$ cat config.mk
export PLATFORM = ihp-sg13g2
export DESIGN_NAME = vec_lane_collector
export DESIGN_NICKNAME = d
export VERILOG_FILES = /design/src/rtl/vec_pkg.sv /design/src/rtl/vec_collector_fifo.sv /design/src/rtl/vec_lane_collector.sv
export SDC_FILE = /design/constraint.sdc
export NUM_CORES = 1
export LEC_CHECK = 0
export BUFFER_PORTS_ARGS = -buffer_cell sg13g2_buf_2
export CAP_MARGIN = 20
export CORE_UTILIZATION = 35
export DETAILED_ROUTE_END_ITERATION = 10
export PLACE_DENSITY = 0.59
export SLEW_MARGIN = 0
export SYNTH_ARGS = -nofsm -noshare
export SYNTH_HDL_FRONTEND = slang
export SYNTH_HIERARCHICAL = 1
export SYNTH_SLANG_ARGS = --single-unit
export TNS_END_PERCENT = 100
$ cat constraint.sdc
create_clock -name clk -period 1.89 [get_ports clk]
set_clock_uncertainty 0.15 [all_clocks]
set_input_delay 0.378 -clock clk [delete_from_list [all_inputs] [get_ports clk]]
set_output_delay 0.378 -clock clk [all_outputs]
set_load 0.03 [all_outputs]
$ cat src/rtl/vec_pkg.sv
// ============================================================================
// Module   : vec_pkg
// Brief    : Shared lane-control types and lane geometry for the vector lanes.
// Revision : 1.0
// ============================================================================
`default_nettype none

package vec_pkg;

  typedef enum logic [1:0] {
    OP_DIVS = 2'b00,
    OP_MULS = 2'b01,
    OP_INC  = 2'b10,
    OP_MODS = 2'b11
  } op_e;

  typedef struct packed {
    op_e  op;
    logic size;
  } lane_ctrl_t;

  localparam int c_LANES  = 4;
  localparam int c_LANE_W = 16;

  function automatic int bytesPerLane(input int laneW);
    return laneW / 8;
  endfunction

endpackage

`default_nettype wire

$ cat src/rtl/vec_collector_fifo.sv
// ============================================================================
// Module   : vec_collector_fifo
// Brief    : Generic synchronous FIFO with occupancy count, flush and async reset.
// Revision : 1.0
// ============================================================================
`default_nettype none

module vec_collector_fifo #(
  parameter int DEPTH = 2,
  parameter int WIDTH = 8
) (
  input  logic                     clk,
  input  logic                     rst_n,
  input  logic                     flush,
  input  logic                     pushValid,
  output logic                     pushReady,
  input  logic [WIDTH-1:0]         pushData,
  output logic                     popValid,
  input  logic                     popReady,
  output logic [WIDTH-1:0]         popData,
  output logic [$clog2(DEPTH):0]   count
);

  localparam int c_PTR_W = $clog2(DEPTH);
  localparam int c_CNT_W = c_PTR_W + 1;
  localparam logic [c_CNT_W-1:0] c_FULL = c_CNT_W'(DEPTH);

  logic [WIDTH-1:0]   r_mem [DEPTH];
  logic [c_PTR_W-1:0] r_wrPtr;
  logic [c_PTR_W-1:0] r_rdPtr;
  logic [c_CNT_W-1:0] r_count;
  logic               w_push;
  logic               w_pop;

  // Full is judged on registered count only, so a same-cycle pop never frees a slot.
  assign pushReady = (r_count != c_FULL);
  assign popValid  = (r_count != '0);
  assign w_push    = pushValid && pushReady;
  assign w_pop     = popValid && popReady;
  assign popData   = r_mem[r_rdPtr];
  assign count     = r_count;

  always_ff @(posedge clk or negedge rst_n) begin
    if (!rst_n) begin
      r_wrPtr <= '0;
      r_rdPtr <= '0;
      r_count <= '0;
      for (int i = 0; i < DEPTH; i++) begin
        r_mem[i] <= '0;
      end
    end else if (flush) begin
      r_wrPtr <= '0;
      r_rdPtr <= '0;
      r_count <= '0;
    end else begin
      if (w_push) begin
        r_mem[r_wrPtr] <= pushData;
        r_wrPtr        <= r_wrPtr + 1'b1;
      end
      if (w_pop) begin
        r_rdPtr <= r_rdPtr + 1'b1;
      end
      case ({w_push, w_pop})
        2'b10:   r_count <= r_count + 1'b1;
        2'b01:   r_count <= r_count - 1'b1;
        default: r_count <= r_count;
      endcase
    end
  end

endmodule

`default_nettype wire

$ cat src/rtl/vec_lane_collector.sv
// ============================================================================
// Module   : vec_lane_collector
// Brief    : Packs lane results into a masked vector-register write and queues
//            it toward writeback. Optional out_zero via VEC_COLLECTOR_ZERO_FLAG_EN.
// Revision : 1.0
// ============================================================================
`default_nettype none

module vec_lane_collector
  import vec_pkg::*;
#(
  parameter int LANES  = c_LANES,
  parameter int LANE_W = c_LANE_W,
  parameter int DEPTH  = 2,
  parameter int RA_W   = 4
) (
  input  logic                        clk,
  input  logic                        rst_n,
  input  logic                        flush,
  input  logic                        in_valid,
  output logic                        in_ready,
  input  logic [2:0]                  in_ctrl,
  input  logic [1:0]                  in_idx,
  input  logic [RA_W-1:0]             in_rd,
  input  logic [LANES*LANE_W-1:0]     in_res,
  output logic                        out_valid,
  input  logic                        out_ready,
  output logic [RA_W-1:0]             out_rd,
  output logic [LANES*LANE_W-1:0]     out_data,
  output logic [LANES*LANE_W/8-1:0]   out_be,
`ifdef VEC_COLLECTOR_ZERO_FLAG_EN
  output logic                        out_zero,
`endif
  output logic [$clog2(DEPTH):0]      count
);

  localparam int c_DATA_W = LANES * LANE_W;
  localparam int c_BPL    = bytesPerLane(LANE_W);
  localparam int c_BE_W   = LANES * c_BPL;
`ifdef VEC_COLLECTOR_ZERO_FLAG_EN
  localparam int c_ENTRY_W = 1 + RA_W + c_BE_W + c_DATA_W;
`else
  localparam int c_ENTRY_W = RA_W + c_BE_W + c_DATA_W;
`endif

  lane_ctrl_t           w_ctrl;
  logic                 w_unusedSize;
  logic [c_BE_W-1:0]    w_be;
  logic [c_ENTRY_W-1:0] w_pushData;
  logic [c_ENTRY_W-1:0] w_popData;

  // size does not affect packing; the zero flag is resolved at push time.
  assign w_ctrl       = lane_ctrl_t'(in_ctrl);
  assign w_unusedSize = w_ctrl.size;

  // An out-of-range INC index matches no lane, leaving an all-zero mask.
  for (genvar i = 0; i < LANES; i++) begin : g_laneMask
    assign w_be[i*c_BPL +: c_BPL] =
      {c_BPL{(w_ctrl.op != OP_INC) || (32'(in_idx) == i)}};
  end

`ifdef VEC_COLLECTOR_ZERO_FLAG_EN
  logic [c_BE_W-1:0] w_byteNz;
  logic              w_zero;

  for (genvar b = 0; b < c_BE_W; b++) begin : g_byteNz
    assign w_byteNz[b] = w_be[b] & (|in_res[b*8 +: 8]);
  end

  assign w_zero     = ~|w_byteNz;
  assign w_pushData = {w_zero, in_rd, w_be, in_res};
  assign out_zero   = w_popData[c_ENTRY_W-1];
`else
  assign w_pushData = {in_rd, w_be, in_res};
`endif

  vec_collector_fifo #(
    .DEPTH (DEPTH),
    .WIDTH (c_ENTRY_W)
  ) u_fifo (
    .clk       (clk),
    .rst_n     (rst_n),
    .flush     (flush),
    .pushValid (in_valid),
    .pushReady (in_ready),
    .pushData  (w_pushData),
    .popValid  (out_valid),
    .popReady  (out_ready),
    .popData   (w_popData),
    .count     (count)
  );

  assign out_data = w_popData[c_DATA_W-1:0];
  assign out_be   = w_popData[c_DATA_W +: c_BE_W];
  assign out_rd   = w_popData[c_DATA_W + c_BE_W +: RA_W];

endmodule

`default_nettype wire

$ cat ihp-sg13g2_excerpts/config.mk
# From ihp-sg13g2/config.mk (excerpt)
# The design's config.mk overrides what is set with ?=.
export DONT_USE_CELLS += \
sg13g2_lgcp_1 \
sg13g2_sighold \
sg13g2_slgcp_1 \
sg13g2_dfrbp_2
export IO_PLACER_V ?= Metal2
export IO_PLACER_H ?= Metal3
export MIN_ROUTING_LAYER    ?= Metal2
export MAX_ROUTING_LAYER    ?= Metal5
$ cat ihp-sg13g2_excerpts/tech.lef
# From ihp-sg13g2/lef/sg13g2_tech.lef (excerpt)
LAYER Metal1
  TYPE ROUTING ;
  DIRECTION HORIZONTAL ;
  PITCH 0.42 ;
  WIDTH 0.16 ;
END Metal1
LAYER Metal2
  TYPE ROUTING ;
  DIRECTION VERTICAL ;
  PITCH 0.48 ;
  WIDTH 0.20 ;
END Metal2
LAYER Metal3
  TYPE ROUTING ;
  DIRECTION HORIZONTAL ;
  PITCH 0.42 ;
  WIDTH 0.20 ;
END Metal3
LAYER Metal4
  TYPE ROUTING ;
  DIRECTION VERTICAL ;
  PITCH 0.48 ;
  WIDTH 0.20 ;
END Metal4
LAYER Metal5
  TYPE ROUTING ;
  DIRECTION HORIZONTAL ;
  PITCH 0.42 ;
  WIDTH 0.20 ;
END Metal5
# From ihp-sg13g2/lef/sg13g2_stdcell.lef (excerpt)
SITE CoreSite
  CLASS CORE ;
  SIZE 0.48 BY 3.78 ;
END CoreSite
$ cat ihp-sg13g2_excerpts/setRC.tcl
# From ihp-sg13g2/setRC.tcl (excerpt)
# Resistance in kohm and capacitance in pF, per um of wire. Final timing uses extracted values instead.
set_layer_rc -layer Metal2 -resistance 2.53519E-03 -capacitance 1.69121E-04
set_layer_rc -layer Metal3 -resistance 1.54329E-03 -capacitance 1.82832E-04
set_layer_rc -layer Metal4 -resistance 6.31424E-04 -capacitance 1.66454E-04
set_layer_rc -layer Metal5 -resistance 6.84051E-04 -capacitance 8.57431E-05
set_wire_rc -signal -resistance 2.07259E-03 -capacitance 1.73072E-04
set_wire_rc -clock -resistance 2.48603E-03 -capacitance 1.44812E-04
$ cat ihp-sg13g2_excerpts/cells.lib
/* Excerpt of the cell library that the flow read, with its values unchanged. It holds, for a
   selection of cell families, the type with the most instances after synthesis of the first run.
   Some cells of the worst setup path after synthesis of the first run are included. Some of that
   path's arcs have their delay table, in full. Of an arc's conditions, only those that set its
   delay on the path are kept. The other tables are samples, cut to their first index points.
   Everything else is left out. */
/* ihp-sg13g2/lib/sg13g2_stdcell_typ_1p20V_25C.lib */
library (sg13g2_stdcell_typ_1p20V_25C) {
  delay_model : table_lookup;
  capacitive_load_unit (1,pf);
  leakage_power_unit : "1pW";
  time_unit : "1ns";
  voltage_unit : "1V";
  nom_temperature : 25;
  nom_voltage : 1.2;
  operating_conditions (sg13g2_stdcell_typ_1p20V_25C) {
    process : 1;
    temperature : 25;
    voltage : 1.2;
  }
  power_lut_template (POWER_7x7ds1) {
    variable_1 : input_transition_time;
    variable_2 : total_output_net_capacitance;
  }
  lu_table_template (TIMING_DELAY_7x7ds1) {
    variable_1 : input_net_transition;
    variable_2 : total_output_net_capacitance;
  }
  power_lut_template (passive_POWER_7x1ds1) {
    variable_1 : input_transition_time;
  }
  cell (sg13g2_buf_16) {
    area : 45.36;
    cell_leakage_power : 1385.39;
    pin (X) {
      direction : "output";
      function : "A";
    }
    pin (A) {
      direction : "input";
      capacitance : 0.0170499;
    }
  }
  cell (sg13g2_dfrbpq_1) {
    area : 48.9888;
    cell_leakage_power : 510.516;
    pin (Q) {
      direction : "output";
      function : "IQ";
    }
    pin (CLK) {
      direction : "input";
      capacitance : 0.00276968;
      internal_power () {
        rise_power (passive_POWER_7x1ds1) {
          index_1 ("0.0186, 0.0966");
          values ( \
            "0.0110468, 0.0106605" \
          );
        }
      }
    }
    pin (D) {
      direction : "input";
      capacitance : 0.00141962;
    }
    pin (RESET_B) {
      direction : "input";
      capacitance : 0.00508666;
    }
    ff (IQ,IQN) {
      clear : "RESET_B'";
      clocked_on : "CLK";
      next_state : "D";
    }
  }
  cell (sg13g2_inv_1) {
    area : 5.4432;
    pin (Y) {
      direction : "output";
      function : "!(A)";
      timing () {
        related_pin : "A";
        timing_sense : negative_unate;
        timing_type : combinational;
        cell_fall (TIMING_DELAY_7x7ds1) {
          index_1 ("0.0186, 0.0966, 0.174, 0.3294, 0.6408, 1.263, 2.5074");
          index_2 ("0.001, 0.0234, 0.039, 0.0648, 0.108, 0.18, 0.3");
          values ( \
            "0.0198838, 0.0721482, 0.106608, 0.163526, 0.258838, 0.417664, 0.68239", \
            "0.0396842, 0.11785, 0.155482, 0.21366, 0.309006, 0.467732, 0.732414", \
            "0.0504068, 0.151895, 0.196172, 0.259858, 0.357974, 0.517016, 0.781368", \
            "0.0639681, 0.20284, 0.259958, 0.33725, 0.447722, 0.613551, 0.87889", \
            "0.0825663, 0.278092, 0.355484, 0.457674, 0.59548, 0.788178, 1.07181", \
            "0.10692, 0.382434, 0.493138, 0.633677, 0.820791, 1.06594, 1.40599", \
            "0.138582, 0.518518, 0.678865, 0.883179, 1.1421, 1.4823, 1.92415" \
          );
        }
      }
    }
    pin (A) {
      direction : "input";
      capacitance : 0.00286745;
    }
  }
  cell (sg13g2_mux2_1) {
    area : 18.144;
    cell_leakage_power : 246.339;
    pin (X) {
      direction : "output";
      function : "(!S*A0)+(S*A1)";
      timing () {
        related_pin : "S";
        timing_sense : negative_unate;
        timing_type : combinational;
        when : "(A0 * !A1)";
        cell_fall (TIMING_DELAY_7x7ds1) {
          index_1 ("0.0186, 0.0966, 0.174, 0.3294, 0.6408, 1.263, 2.5074");
          index_2 ("0.001, 0.0234, 0.039, 0.0648, 0.108, 0.18, 0.3");
          values ( \
            "0.138607, 0.204684, 0.240811, 0.299048, 0.395457, 0.555442, 0.821987", \
            "0.171992, 0.237997, 0.274246, 0.332492, 0.428918, 0.58914, 0.855724", \
            "0.193266, 0.259153, 0.295551, 0.353757, 0.450214, 0.610351, 0.876965", \
            "0.223782, 0.289763, 0.326061, 0.384371, 0.480781, 0.640974, 0.90745", \
            "0.268417, 0.334422, 0.370815, 0.429111, 0.525507, 0.685743, 0.952196", \
            "0.330238, 0.396961, 0.433315, 0.491585, 0.588106, 0.748273, 1.01484", \
            "0.412935, 0.481315, 0.517845, 0.576458, 0.672935, 0.833431, 1.0999" \
          );
        }
      }
      internal_power () {
        related_pin : "S";
        rise_power (POWER_7x7ds1) {
          index_1 ("0.0186, 0.0966, 0.174");
          index_2 ("0.001, 0.0234, 0.039");
          values ( \
            "0.00907677, 0.00945737, 0.00948487", \
            "0.00898543, 0.00934673, 0.00940513", \
            "0.00895423, 0.00924473, 0.00930633" \
          );
        }
      }
    }
    pin (A0) {
      direction : "input";
      capacitance : 0.00278055;
    }
    pin (A1) {
      direction : "input";
      capacitance : 0.00288461;
    }
    pin (S) {
      direction : "input";
      capacitance : 0.00505031;
    }
  }
}
# [Use of the excerpt's cells after synthesis of the first run]
[synth_cells_by_type] cell="mux2_1" n=223 area_um2=4046.1
[synth_cells_by_type] cell="dfrbpq_1" n=156 area_um2=7642.3
[synth_cells_by_type] cell="buf_16" n=10 area_um2=453.6
[synth_cells_by_type] cell="inv_1" n=4 area_um2=21.8
[synth_cells_by_type] cell="types not in the excerpt (19)" n=51 area_um2=693.1
[synth_cells_by_type] cell="all cells" n=444 area_um2=12856.8

# [Slew, load and delay along the worst setup path after synthesis of the first run]
# Ideal clock, no wire load.
[synth_path_start] kind="input -> register" input_arrival_ns=0.3780
[synth_arcs] cell="buf_8" arc="A -> X" edge_in_out="rise -> rise" in_slew_ns=0.0000 load_pF=0.0235 cell_delay_ns=0.0556 t_out_ns=0.4336
[synth_arcs] cell="inv_1" arc="A -> Y" edge_in_out="rise -> fall" in_slew_ns=0.0244 load_pF=0.0091 cell_delay_ns=0.0410 t_out_ns=0.4746
[synth_arcs] cell="nor4_2" arc="A -> Y" edge_in_out="fall -> rise" in_slew_ns=0.0348 load_pF=0.0087 cell_delay_ns=0.1628 t_out_ns=0.6374
[synth_arcs] cell="buf_8" arc="A -> X" edge_in_out="rise -> rise" in_slew_ns=0.1367 load_pF=0.0435 cell_delay_ns=0.1235 t_out_ns=0.7609
[synth_arcs] cell="buf_16" arc="A -> X" edge_in_out="rise -> rise" in_slew_ns=0.0398 load_pF=0.0913 cell_delay_ns=0.0842 t_out_ns=0.8451
[synth_arcs] cell="buf_8" arc="A -> X" edge_in_out="rise -> rise" in_slew_ns=0.0372 load_pF=0.0510 cell_delay_ns=0.0845 t_out_ns=0.9296
[synth_arcs] cell="mux2_1" arc="S -> X" edge_in_out="rise -> fall" in_slew_ns=0.0392 load_pF=0.0014 cell_delay_ns=0.1487 t_out_ns=1.0784
[synth_path_end] t_arrival_ns=1.0784 required_ns=1.6184 setup_slack_ns=0.5400

==> results of run 1 <==
worst max-delay path by stage:
stage,from,to,slack [ns],cells after the start
3_5_place_dp,in_valid,u_fifo/r_mem[128],0.30,7
5_1_grt,u_fifo/r_rdPtr,out_data[49],-0.02,4
3_3_place_gp,flush,u_fifo/r_mem[8],0.30,7
6_report,u_fifo/r_rdPtr,out_data[43],0.12,4
2_1_floorplan,in_valid,u_fifo/r_mem[80],0.54,7
4_1_cts,u_fifo/r_rdPtr,out_be[7],0.005,4
repair_timing:
item / 4_1_cts / 5_1_grt
hold buffers: 0 / 24
setup endpoints to repair: 5 / 36
hold endpoints to repair: 0 / 42
cloned: 0 / 0
setup buffers: 0 / 0
pin swaps: 0 / 0
gates resized for setup: 1 / 11
worst max-delay path, delay by kind of cell, from the launching register on:
kind	cells	cell delay, ns
buffers and inverters	3	0.43
DFF	1	0.24
muxes	1	0.19
stage by stage:
stage          power (W)  hold WS [ns]  std cells  utilization
3_3_place_gp    0.007438        0.1579        649       0.3944
6_report         0.01110       0.05654        726       0.4486
5_1_grt          0.01151      0.002227        726       0.4486
4_1_cts          0.01115      0.002310        702       0.4367
3_5_place_dp    0.007492        0.1591        649       0.3944
2_1_floorplan   0.006891        0.1486        444            -
power by group through the flow:
stage | combinational (W) | sequential (W) | clock (W)
floorplan | 0.00125 | 0.00564 | 0
global placement | 0.00174 | 0.00569 | 0
detailed placement | 0.00177 | 0.00572 | 0
CTS | 0.00178 | 0.00570 | 0.00367
global route | 0.00192 | 0.00575 | 0.00384
finish | 0.00179 | 0.00569 | 0.00362
layout by cell type (no fill, tap or decap):
master,instances
sg13g2_mux2_1,223
sg13g2_buf_2,173
sg13g2_dfrbpq_1,156
sg13g2_buf_1,46
sg13g2_buf_8,39
sg13g2_dlygate4sd3_1,24
sg13g2_buf_16,16
sg13g2_buf_4,9
sg13g2_inv_1,8
sg13g2_o21ai_1,6
sg13g2_mux2_2,6
sg13g2_a21oi_1,4
sg13g2_nor2b_2,2
sg13g2_nand2b_1,2
sg13g2_nor2_1,2
sg13g2_nand3b_1,2
sg13g2_inv_4,1
sg13g2_or2_2,1
sg13g2_nor4_2,1
sg13g2_nand4_1,1
sg13g2_and2_1,1
sg13g2_xor2_1,1
sg13g2_nand3_1,1
sg13g2_a21o_1,1
per-layer routing:
metal	up-vias	track usage	share of wire
Metal2	2006	0.1413	0.52
Metal5	-	0	0
Metal3	12	0.1066	0.48
Metal4	0	0	0.0020
Metal1	2291	-	-
kinds of logic (layout without fill, tap and decap cells):
group                     Yosys count  in the layout
AOI/OAI and AO/OA                  11             11
xor gates and xnor gates            1              1
buffers and inverters              34            316
DFF                               156            156
muxes                             229            229
and+or+nand+nor                    13             13
layout make-up:
| type | count | area, µm² |
|---|---|---|
| clock buffers | 49 | 1504 |
| clock inverters | 4 | 21.77 |
| fillers | 2030 | 19910 |
| inverters | 5 | 32.66 |
| multi-input cells | 254 | 4429 |
| flip-flops and latches | 156 | 7642 |
| repair buffers | 258 | 2567 |
state kept, by name, summed over array words and instances (netlist names):
name / count
u_fifo/r_rdPtr: 1
u_fifo/r_wrPtr: 1
u_fifo/count: 2
u_fifo/r_mem: 152
==> impl_metrics.sql, run 1 <==
INSERT INTO impl_metrics (metric_group, metric, value, unit) VALUES
('outcome', 'outcome', 'finished, violations left', ''),
('outcome', 'violated_checks', 'max-fanout violations', ''),
('floorplan', 'fp.dieH', '226.7', 'µm'),
('route', 'wl_metal4', '47', 'µm'),
('run', 'drv.max_cap_violation_count', '0', ''),
('sta', 'setup_viol_count_final', '0', ''),
('pwr', 'share_seq_of_total_power', '0.513', ''),
('clocking', 'clk-insertion-delay-late', '0.38', 'ns'),
('clocking', 'cts_max_path_buffers', '3', ''),
('critical_path', 'cp.arrival', '1.24', 'ns'),
('finish', 'syn2layout_area_growth', '25.98', '%'),
('pwr', 'power_density', '685.3', 'nW/µm²'),
('route', 'routed-via-count', '4309', ''),
('floorplan', 'floorplan.rows', '50', ''),
('critical_path', 'cpMostUsedCell', 'sg13g2_buf_4', ''),
('placement', 'io_buffers', '156', ''),
('route', 'post_drt_via_cell_ratio', '5.935', ''),
('critical_path', 'worstSetupPathType', 'reg -> out', ''),
('yosys', 'post_synth.cell_area_avg', '28.96', 'µm²'),
('sta', 'timing.fmax', '564.9', 'MHz'),
('placement', 'pre_cts_slack', '0.3016', 'ns'),
('yosys', 'synth_comb_area_leader', 'multiplexers', ''),
('pwr', 'p_switching', '0.002200', 'W'),
('worst_hold_path', 'worstHoldPathCells', '2', ''),
('placement', 'detailed_place.area', '14240', 'µm²'),
('finish', 'layout.cell_area.non_filler', '16200', 'µm²'),
('global_route', 'largest_net_degree_at_the_start_of_global_routing', '17', ''),
('floorplan', 'tap_cell_count', '0', ''),
('floorplan', 'floorplan.initialDensity', '0.3561', ''),
('yosys', 'synth_simple_gate_area_share', '0.01129', ''),
('sta', 'worst_slack', '0.1197', 'ns'),
('route', 'drt_pass1_iterations', '4', ''),
('sta', 'min_period', '1.770', 'ns'),
('floorplan', 'boundaryPins', '158', ''),
('yosys', 'synth_sequential_area_ratio', '0.5944', ''),
('yosys', 'synth-xor-area-share', '0.001129', ''),
('global_route', 'grt.overflow.total', '0', ''),
('sta', 'total_count_of_hold_check_failures_in_the_final_report', '0', ''),
('pwr', 'power.switching_fraction', '0.1982', ''),
('yosys', 'synth_area_leaders', 'sg13g2_dfrbpq_1 (59%), sg13g2_mux2_1 (31%), sg13g2_buf_16 (3.5%), sg13g2_buf_8 (1.7%), sg13g2_mux2_2 (0.93%)', ''),
('yosys', 'synth_mux_area_frac', '0.3240', ''),
('critical_path', 'critPathMaxStageDelay', '0.24', 'ns'),
('yosys', 'mappedNetlistArea', '12860', 'µm²'),
('critical_path', 'timing.critical_path.cells', 'buf_4 > buf_4 > mux2_1 > buf_2', ''),
('clocking', 'tritoncts', 'done', ''),
('global_route', 'vias_in_the_first_global_route', '4996', ''),
('yosys', 'post-synth-top-area-cell', 'sg13g2_dfrbpq_1', ''),
('global_route', 'first_pass_grt_wire_length', '35.94', 'mm'),
('critical_path', 'setup.worst_path.start_class', 'register', ''),
('route', 'wirelength_metal2', '12.36', 'mm'),
('route', 'ant_nets', '0', ''),
('yosys', 'most_common_cell_in_the_synthesized_netlist', 'sg13g2_mux2_1', ''),
('critical_path', 'cp_data_required_time', '1.36', 'ns'),
('placement', 'gp_congestion', '0.5473', ''),
('global_route', 'grt_antenna_before_repair', '0', ''),
('critical_path', 'reg2reg_depth', '7', ''),
('sta', 'max_fanout_violation_count', '1', ''),
('sta', 'rsz0062_at_grt', 'yes', ''),
('route', 'dr.first_iter.drc_count', '164', ''),
('sta', 'drv_slew', '0', ''),
('pwr', 'static-leakage-power', '1388', 'nW'),
('sta', 'slew_headroom', '0.8941', ''),
('yosys', 'mappedNetlistNets', '522', ''),
('yosys', 'ys.warnings.count', '4', ''),
('route', 'finalWirelength', '23.85', 'mm'),
('critical_path', 'rrSetupSlack', '0.36', 'ns'),
('yosys', 'synth_compound_area_frac', '0.008044', ''),
('critical_path', 'critPathMaxFanout', '8', ''),
('sta', 'totalNegativeSetupSlack', '0', 'ns'),
('clocking', 'clock_sink_count', '156', ''),
('yosys', 'syn_inst', '444', '');
Note: power is estimated with default switching activity, not from simulation.
==> inputs of run 2 (changes only) <==
--- a/config.mk
+++ b/config.mk
@@ -5,6 +5,7 @@
 export SDC_FILE = /design/constraint.sdc
 export NUM_CORES = 1
 export LEC_CHECK = 0
+export ABC_AREA = 1
 export BUFFER_PORTS_ARGS = -buffer_cell sg13g2_buf_2
 export CAP_MARGIN = 20
 export CORE_UTILIZATION = 35
==> run 2 against run 1 <==
The flow still finishes with violations (max-fanout violations); sequential share of layout area down 0.99 points; die area down 0.25%; utilization up 0.96 points; synthesized cell count up 57%; power up 0.97%; worst setup slack better by 0.050 ns; non-clock buffer count up 31; largest cell class unchanged.
==> impl_metrics.sql, run 2 <==
INSERT INTO impl_metrics (metric_group, metric, value, unit) VALUES
('finish', 'multi_input_area', '4142', 'µm²'),
('yosys', 'mappedNetlistNets', '776', ''),
('finish', 'fillerInstances', '2113', ''),
('yosys', 'mappedNetlistArea', '12820', 'µm²'),
('route', 'post_drt_via_cell_ratio', '5.541', ''),
('pwr', 'power_density', '677.4', 'nW/µm²'),
('floorplan', 'core-area', '36110', 'µm²'),
('critical_path', 'cp.arrival', '1.19', 'ns'),
('route', 'wl_metal3', '11.48', 'mm'),
('clocking', 'clk-insertion-delay-late', '0.38', 'ns'),
('finish', 'max_flop_register', 'u_fifo/r_mem', ''),
('floorplan', 'floorplan.rows', '50', ''),
('pwr', 'static-leakage-power', '1343', 'nW'),
('yosys', 'synth_area_leaders', 'sg13g2_dfrbpq_1 (60%), sg13g2_o21ai_1 (11%), sg13g2_mux2_1 (11%), sg13g2_nand2_1 (9.3%), sg13g2_inv_1 (3.6%)', ''),
('critical_path', 'end_kind', 'output port', ''),
('floorplan', 'dieWidth', '226.4', 'µm'),
('yosys', 'ys_seq_elements', '156', ''),
('clocking', 'clock_sink_count', '156', ''),
('global_route', 'grt_usage', '0.06405', ''),
('critical_path', 'worstSetupPathType', 'reg -> out', ''),
('yosys', 'proportion_of_netlist_area_held_by_the_largest_area_contributor', '0.5962', ''),
('clocking', 'tritoncts', 'done', ''),
('global_route', 'largest_net_degree_at_the_start_of_global_routing', '17', ''),
('sta', 'totalNegativeSetupSlack', '0', 'ns'),
('critical_path', 'cp_data_required_time', '1.36', 'ns'),
('finish', 'final-seq-area', '7642', 'µm²'),
('critical_path', 'rrSetupSlack', '0.49', 'ns'),
('yosys', 'synth_sequential_area_ratio', '0.5962', ''),
('global_route', 'vias_in_the_first_global_route', '5954', ''),
('global_route', 'grt_antenna_before_repair', '0', ''),
('run', 'drv.max_cap_violation_count', '0', ''),
('sta', 'min_period', '1.720', 'ns'),
('finish', 'layout_common_cells', 'sg13g2_buf_2 (171), sg13g2_nand2_1 (165), sg13g2_dfrbpq_1 (156)', ''),
('worst_hold_path', 'worstHoldPathCells', '3', ''),
('critical_path', 'rr_endpoint', 'u_fifo/r_mem[27]', ''),
('global_route', 'first_pass_grt_wire_length', '38.29', 'mm'),
('route', 'routed-via-count', '5524', ''),
('floorplan', 'boundaryPins', '158', ''),
('sta', 'period_share', '0.9102', ''),
('sta', 'max_fanout_violation_count', '1', ''),
('route', 'wl_metal4', '112', 'µm'),
('placement', 'dp.cells', '913', ''),
('yosys', 'ys.warnings.count', '4', ''),
('route', 'finalWirelength', '25.04', 'mm'),
('floorplan', 'die_area', '51250', 'µm²'),
('finish', 'largest_reg_flops', '152', ''),
('route', 'ant_nets', '0', ''),
('finish', 'most_frequent_standard_cell_in_the_layout_excluding_fill_and_tap_cells', 'sg13g2_buf_2', ''),
('clocking', 'cts.repair_timing.setup_buffer_count', '0', ''),
('sta', 'rsz0062_at_grt', 'no', ''),
('sta', 'worstMarginPinSlew', '0.2312', 'ns'),
('sta', 'total_count_of_hold_check_failures_in_the_final_report', '0', ''),
('critical_path', 'reg2reg_depth', '7', ''),
('yosys', 'synth.lib_cells_used.distinct', '20', ''),
('clocking', 'clkSlewWorstSetupHoldPaths', '0.03', 'ns'),
('sta', 'timing.fmax', '581.3', 'MHz'),
('clocking', 'cts_max_path_buffers', '3', ''),
('yosys', 'postSynth.topFlopCell', 'sg13g2_dfrbpq_1', ''),
('outcome', 'violated_checks', 'max-fanout violations', ''),
('placement', 'io_buffers', '156', ''),
('floorplan', 'fp.dieH', '226.4', 'µm'),
('finish', 'instances_no_fill', '997', ''),
('route', 'wirelength_metal2', '13.44', 'mm'),
('global_route', 'grt.overflow.total', '0', ''),
('sta', 'setup_viol_count_final', '0', ''),
('finish', 'drive_above_1_share', '0.2327', ''),
('placement', 'place.detailed.hpwl', '18.53', 'mm'),
('route', 'number_of_remaining_drc_errors', '0', ''),
('yosys', 'post_synth.cell_area_avg', '18.36', 'µm²'),
('critical_path', 'critPathMaxFanout', '8', ''),
('floorplan', 'tap_cell_count', '0', ''),
('finish', 'antenna-diode-count', '0', ''),
('finish', 'finalNetCount', '1073', ''),
('route', 'dr.first_iter.drc_count', '191', ''),
('floorplan', 'floorplan.initialDensity', '0.3550', ''),
('critical_path', 'timing.rr.start', 'u_fifo/count[1]', ''),
('clocking', 'h-tree-depth', '5', ''),
('yosys', 'synth.top_cells.by_count', 'sg13g2_nand2_1 (165), sg13g2_dfrbpq_1 (156), sg13g2_o21ai_1 (154)', ''),
('pwr', 'power.ir.vdd_worst', '7.169', 'mV'),
('yosys', 'post-synth-top-area-cell', 'sg13g2_dfrbpq_1', ''),
('clocking', 'clock_tree.root_cell', 'sg13g2_buf_8', ''),
('route', 'wire_per_inst', '25.11', 'µm'),
('finish', 'post-route-util', '0.4582', ''),
('route', 'drt_pass1_iterations', '4', ''),
('worst_hold_path', 'hold_path_class', 'in -> reg', ''),
('worst_hold_path', 'min-delay-start', 'in_res[27]', ''),
('worst_hold_path', 'min_to', 'u_fifo/r_mem[103]', ''),
('sta', 'drv_slew', '0', ''),
('sta', 'slew_headroom', '0.9078', ''),
('yosys', 'most_common_cell_in_the_synthesized_netlist', 'sg13g2_nand2_1', ''),
('finish', 'syn2layout_area_growth', '29.07', '%'),
('placement', 'gp_congestion', '0.5099', ''),
('yosys', 'syn_inst', '698', ''),
('outcome', 'outcome', 'finished, violations left', ''),
('critical_path', 'setup.worst_path.start_class', 'register', ''),
('clocking', 'cts_inserted_buffers', '49', '');
[run 2: cell families after synthesis]
logic type,count (synthesis),synth area share
AOI/OAI and AO/OA,157,0.1115
and+or+nand+nor,178,0.1029
buffers and inverters,130,0.08068
DFF,156,0.5962
muxes,76,0.1076
xor gates and xnor gates,1,0.001132
[run 2: what timing repair did]
item                                    in CTS  in global routing
resized for setup                            1                  9
hold buffers                                 0                 31
endpoints found under the hold margin        0                 54
endpoints found under the setup margin       2                 61
[run 2: cell type report]
class	instances	share of cell area
inverters	87	0.02884
multi-input cells	412	0.2504
flip-flops and latches	156	0.4619
clock buffers	49	0.09091
clock inverters	4	0.001316
repair buffers	289	0.1667
[run 2: where the power goes]
group,switching (W),total [W],internal (W)
logic,0.00103,0.00183,0.000798
clock network,0.00110,0.00362,0.00252
registers,0.000252,0.00576,0.00550
[run 2: critical path, cell delays in order (launching register included)]
cell and delay (ns):
sg13g2_dfrbpq_1 0.20, sg13g2_buf_4 0.14, sg13g2_buf_2 0.16, sg13g2_mux2_1 0.20, sg13g2_buf_2 0.12
[run 2: how the worst max path moves through the flow]
stage	cells past startpoint	start	end	slack, ns
finish	4	u_fifo/r_rdPtr	out_data[18]	0.17
global route	4	u_fifo/r_rdPtr	out_data[54]	0.006
global placement	9	in_valid	u_fifo/r_mem[26]	0.32
detailed placement	9	in_valid	u_fifo/r_mem[26]	0.31
floorplan	4	u_fifo/r_rdPtr	out_data[43]	0.57
CTS	4	u_fifo/r_rdPtr	out_data[16]	0.0005
[run 2: stage by stage]
stage                     total power, W  hold slack (ns)  area (µm²)  setup slack, ns
after detailed placement        0.007588           0.1306       14480           0.3145
after floorplan                 0.006940           0.1170       12820           0.5684
after CTS                        0.01125          0.02035       16010        0.0005098
after global routing             0.01167         0.002179       16550         0.006028
final                            0.01121          0.05653       16550           0.1697
after global placement          0.007563           0.1271       14480           0.3230
[run 2: routing by layer]
metal,track usage,vias to the layer above,part of all wire
Metal1,-,2986,-
Metal2,0.1519,2508,0.54
Metal3,0.1084,30,0.46
Metal4,0,0,0.0045
Metal5,0,-,0
==> inputs of run 3 (changes only) <==
--- a/config.mk
+++ b/config.mk
@@ -11,6 +11,7 @@
 export CORE_UTILIZATION = 35
 export DETAILED_ROUTE_END_ITERATION = 10
 export PLACE_DENSITY = 0.59
+export REMOVE_ABC_BUFFERS = 1
 export SLEW_MARGIN = 0
 export SYNTH_ARGS = -nofsm -noshare
 export SYNTH_HDL_FRONTEND = slang
==> constraint.sdc (replaced) <==
create_clock -name clk -period 1.89 [get_ports clk]
set_clock_uncertainty 0.15 [all_clocks]
set_input_delay 0 -clock clk [delete_from_list [all_inputs] [get_ports clk]]
set_output_delay 0 -clock clk [all_outputs]
set_load 0.03 [all_outputs]
==> run 3 against run 2 <==
Sequential share of layout area shrank 2.1 points; cell count grew 5.2%; first-iteration DRC count is 9.9% lower; cell area increased by 4.9%; register-to-register slack worse by 0.32 ns; die area stayed put; critical path type is now reg -> reg; worst setup slack gained 0.0042 ns; clock-buffer cell count did not move; highest routed layer unchanged; critical path depth up 4; via count rose by 2.2%; power is 0.71% higher; utilization rose by 2.2 points; the flow still finishes with violations (max-fanout violations).
==> impl_metrics.sql, run 3 (synthesis results as in run 2) <==
INSERT INTO impl_metrics (metric_group, metric, value, unit) VALUES
('critical_path', 'end_kind', 'register', ''),
('worst_hold_path', 'hold_path_class', 'in -> reg', ''),
('route', 'drt_pass1_iterations', '4', ''),
('global_route', 'first_pass_grt_wire_length', '39.37', 'mm'),
('critical_path', 'worstSetupPathType', 'reg -> reg', ''),
('critical_path', 'critPathMaxFanout', '8', ''),
('sta', 'max_fanout_violation_count', '1', ''),
('route', 'finalWirelength', '25.30', 'mm'),
('outcome', 'violated_checks', 'max-fanout violations', ''),
('sta', 'timing.fmax', '582.7', 'MHz'),
('floorplan', 'dieWidth', '226.4', 'µm'),
('finish', 'antenna-diode-count', '0', ''),
('floorplan', 'floorplan.initialDensity', '0.3550', ''),
('route', 'wl_metal3', '11.61', 'mm'),
('critical_path', 'cp.arrival', '1.80', 'ns'),
('route', 'routed-via-count', '5647', ''),
('clocking', 'tritoncts', 'done', ''),
('route', 'ant_nets', '0', ''),
('global_route', 'grt_antenna_before_repair', '0', ''),
('floorplan', 'die_area', '51250', 'µm²'),
('critical_path', 'critPathTopFamily', 'buffers and inverters', ''),
('route', 'wl_metal4', '175', 'µm'),
('outcome', 'outcome', 'finished, violations left', ''),
('finish', 'layout.cell_area.non_filler', '17350', 'µm²'),
('floorplan', 'floorplan.rows', '50', ''),
('placement', 'gp_congestion', '0.5126', ''),
('critical_path', 'timing.critical_path.cells', 'a21oi_2 > nand3_1 > dlygate4sd3_1 > buf_1 > buf_1 > buf_1 > nand2_1 > o21ai_1', ''),
('pwr', 'finalPower', '0.01129', 'W'),
('sta', 'setup_viol_count_final', '0', ''),
('clocking', 'cts_max_path_buffers', '3', ''),
('clocking', 'h-tree-depth', '5', ''),
('sta', 'slew_headroom', '0.9009', ''),
('route', 'dr.first_iter.drc_count', '172', ''),
('critical_path', 'cp_data_required_time', '1.98', 'ns'),
('floorplan', 'fp.dieH', '226.4', 'µm'),
('pwr', 'power_density', '650.5', 'nW/µm²'),
('global_route', 'grt.overflow.total', '0', ''),
('critical_path', 'critical_path_buf_inv_count', '4', ''),
('critical_path', 'reg2reg_depth', '8', ''),
('global_route', 'vias_in_the_first_global_route', '6167', ''),
('sta', 'totalNegativeSetupSlack', '0', 'ns'),
('global_route', 'largest_net_degree_at_the_start_of_global_routing', '17', ''),
('clocking', 'clock_tree.root_cell', 'sg13g2_buf_8', ''),
('sta', 'drv_slew', '0', ''),
('finish', 'layout_common_cells', 'sg13g2_nand2_1 (165), sg13g2_buf_2 (164), sg13g2_dfrbpq_1 (156)', ''),
('sta', 'worst_slack', '0.1740', 'ns'),
('clocking', 'clock_sink_count', '156', ''),
('finish', 'post-route-util', '0.4806', ''),
('sta', 'rsz0062_at_grt', 'no', ''),
('clocking', 'cts_inserted_buffers', '49', ''),
('critical_path', 'cp.depth', '8', ''),
('floorplan', 'core-area', '36110', 'µm²'),
('finish', 'most_frequent_standard_cell_in_the_layout_excluding_fill_and_tap_cells', 'sg13g2_nand2_1', ''),
('run', 'drv.max_cap_violation_count', '0', ''),
('sta', 'min_period', '1.716', 'ns'),
('route', 'wirelength_metal2', '13.52', 'mm'),
('clocking', 'clkSlewWorstSetupHoldPaths', '0.03', 'ns'),
('critical_path', 'setup.worst_path.start_class', 'register', ''),
('finish', 'finalNetCount', '1125', ''),
('worst_hold_path', 'worstHoldPathCells', '4', ''),
('pwr', 'power.ir.vdd_worst', '7.785', 'mV'),
('finish', 'drive_above_1_share', '0.2107', ''),
('floorplan', 'boundaryPins', '158', ''),
('finish', 'syn2layout_area_growth', '35.37', '%'),
('placement', 'place.detailed.hpwl', '18.47', 'mm'),
('finish', 'largest_reg_flops', '152', ''),
('sta', 'total_count_of_hold_check_failures_in_the_final_report', '0', ''),
('route', 'wire_per_inst', '24.12', 'µm'),
('clocking', 'clk-insertion-delay-late', '0.37', 'ns'),
('floorplan', 'tap_cell_count', '0', ''),
('critical_path', 'critPathMaxStageDelay', '0.37', 'ns'),
('placement', 'pre_cts_slack', '0.4752', 'ns'),
('critical_path', 'cpMostUsedCell', 'sg13g2_buf_1', ''),
('finish', 'max_flop_register', 'u_fifo/r_mem', ''),
('route', 'number_of_remaining_drc_errors', '0', ''),
('route', 'post_drt_via_cell_ratio', '5.383', ''),
('global_route', 'grt_usage', '0.06567', ''),
('sta', 'period_share', '0.9080', ''),
('sta', 'worstMarginPinSlew', '0.2484', 'ns'),
('critical_path', 'slowest_stage', 'sg13g2_dlygate4sd3_1', ''),
('placement', 'detailed_place.area', '14450', 'µm²'),
('pwr', 'static-leakage-power', '1303', 'nW'),
('placement', 'io_buffers', '156', ''),
('clocking', 'cts.repair_timing.setup_buffer_count', '0', '');
## run 3: per-layer routing
layer,vias up,track usage,part of all wire
Metal3,27,0.1097,0.46
Metal1,3085,-,-
Metal4,0,0.0005976,0.0069
Metal2,2535,0.1569,0.53
Metal5,-,0,0
## run 3: final cells by class
class,instances,area [µm²]
fill,2098,18750
sequential,156,7642
multi-input combinational,412,4142
timing repair buffer,341,3565
clock buffer,49,1504
inverter,87,477.2
clock inverter,4,21.77
## run 3: metrics by stage
step,hold slack [ns],std cells
2_1_floorplan,-0.05299,655
3_3_place_gp,0.04305,912
3_5_place_dp,0.04624,912
4_1_cts,0.02277,1049
5_1_grt,0.02213,1049
6_report,0.04585,1049
## run 3: power breakdown
part           switching (W)  internal, W
clock network        0.00112      0.00251
logic                0.00104     0.000857
registers           0.000249      0.00550
## run 3: repair_timing
item                                   CTS  global route
resized for setup                        0             2
setup endpoints to repair                0            16
endpoints found under the hold margin  185             0
hold buffers                            84             0
## run 3: worst register-to-register path: cells and delay by family, from the launching register on
family / cells / stage delay [ns]
simple gates: 2 / 0.11
compound gates: 2 / 0.15
buf+inv: 4 / 0.92
flops: 1 / 0.26
## run 3: path summary, 6_finish.rpt
path                            slack (ns)              start                 to
worst max-delay path                  0.17    u_fifo/count[1]  u_fifo/r_mem[106]
worst min-delay path                  0.05         in_res[14]   u_fifo/r_mem[90]
worst max register to register        0.17    u_fifo/count[1]  u_fifo/r_mem[106]
worst min register to register        0.14  u_fifo/r_mem[111]  u_fifo/r_mem[111]
max in group asynchronous             0.84              rst_n  u_fifo/r_mem[137]
min in group asynchronous             0.22              rst_n   u_fifo/r_mem[12]
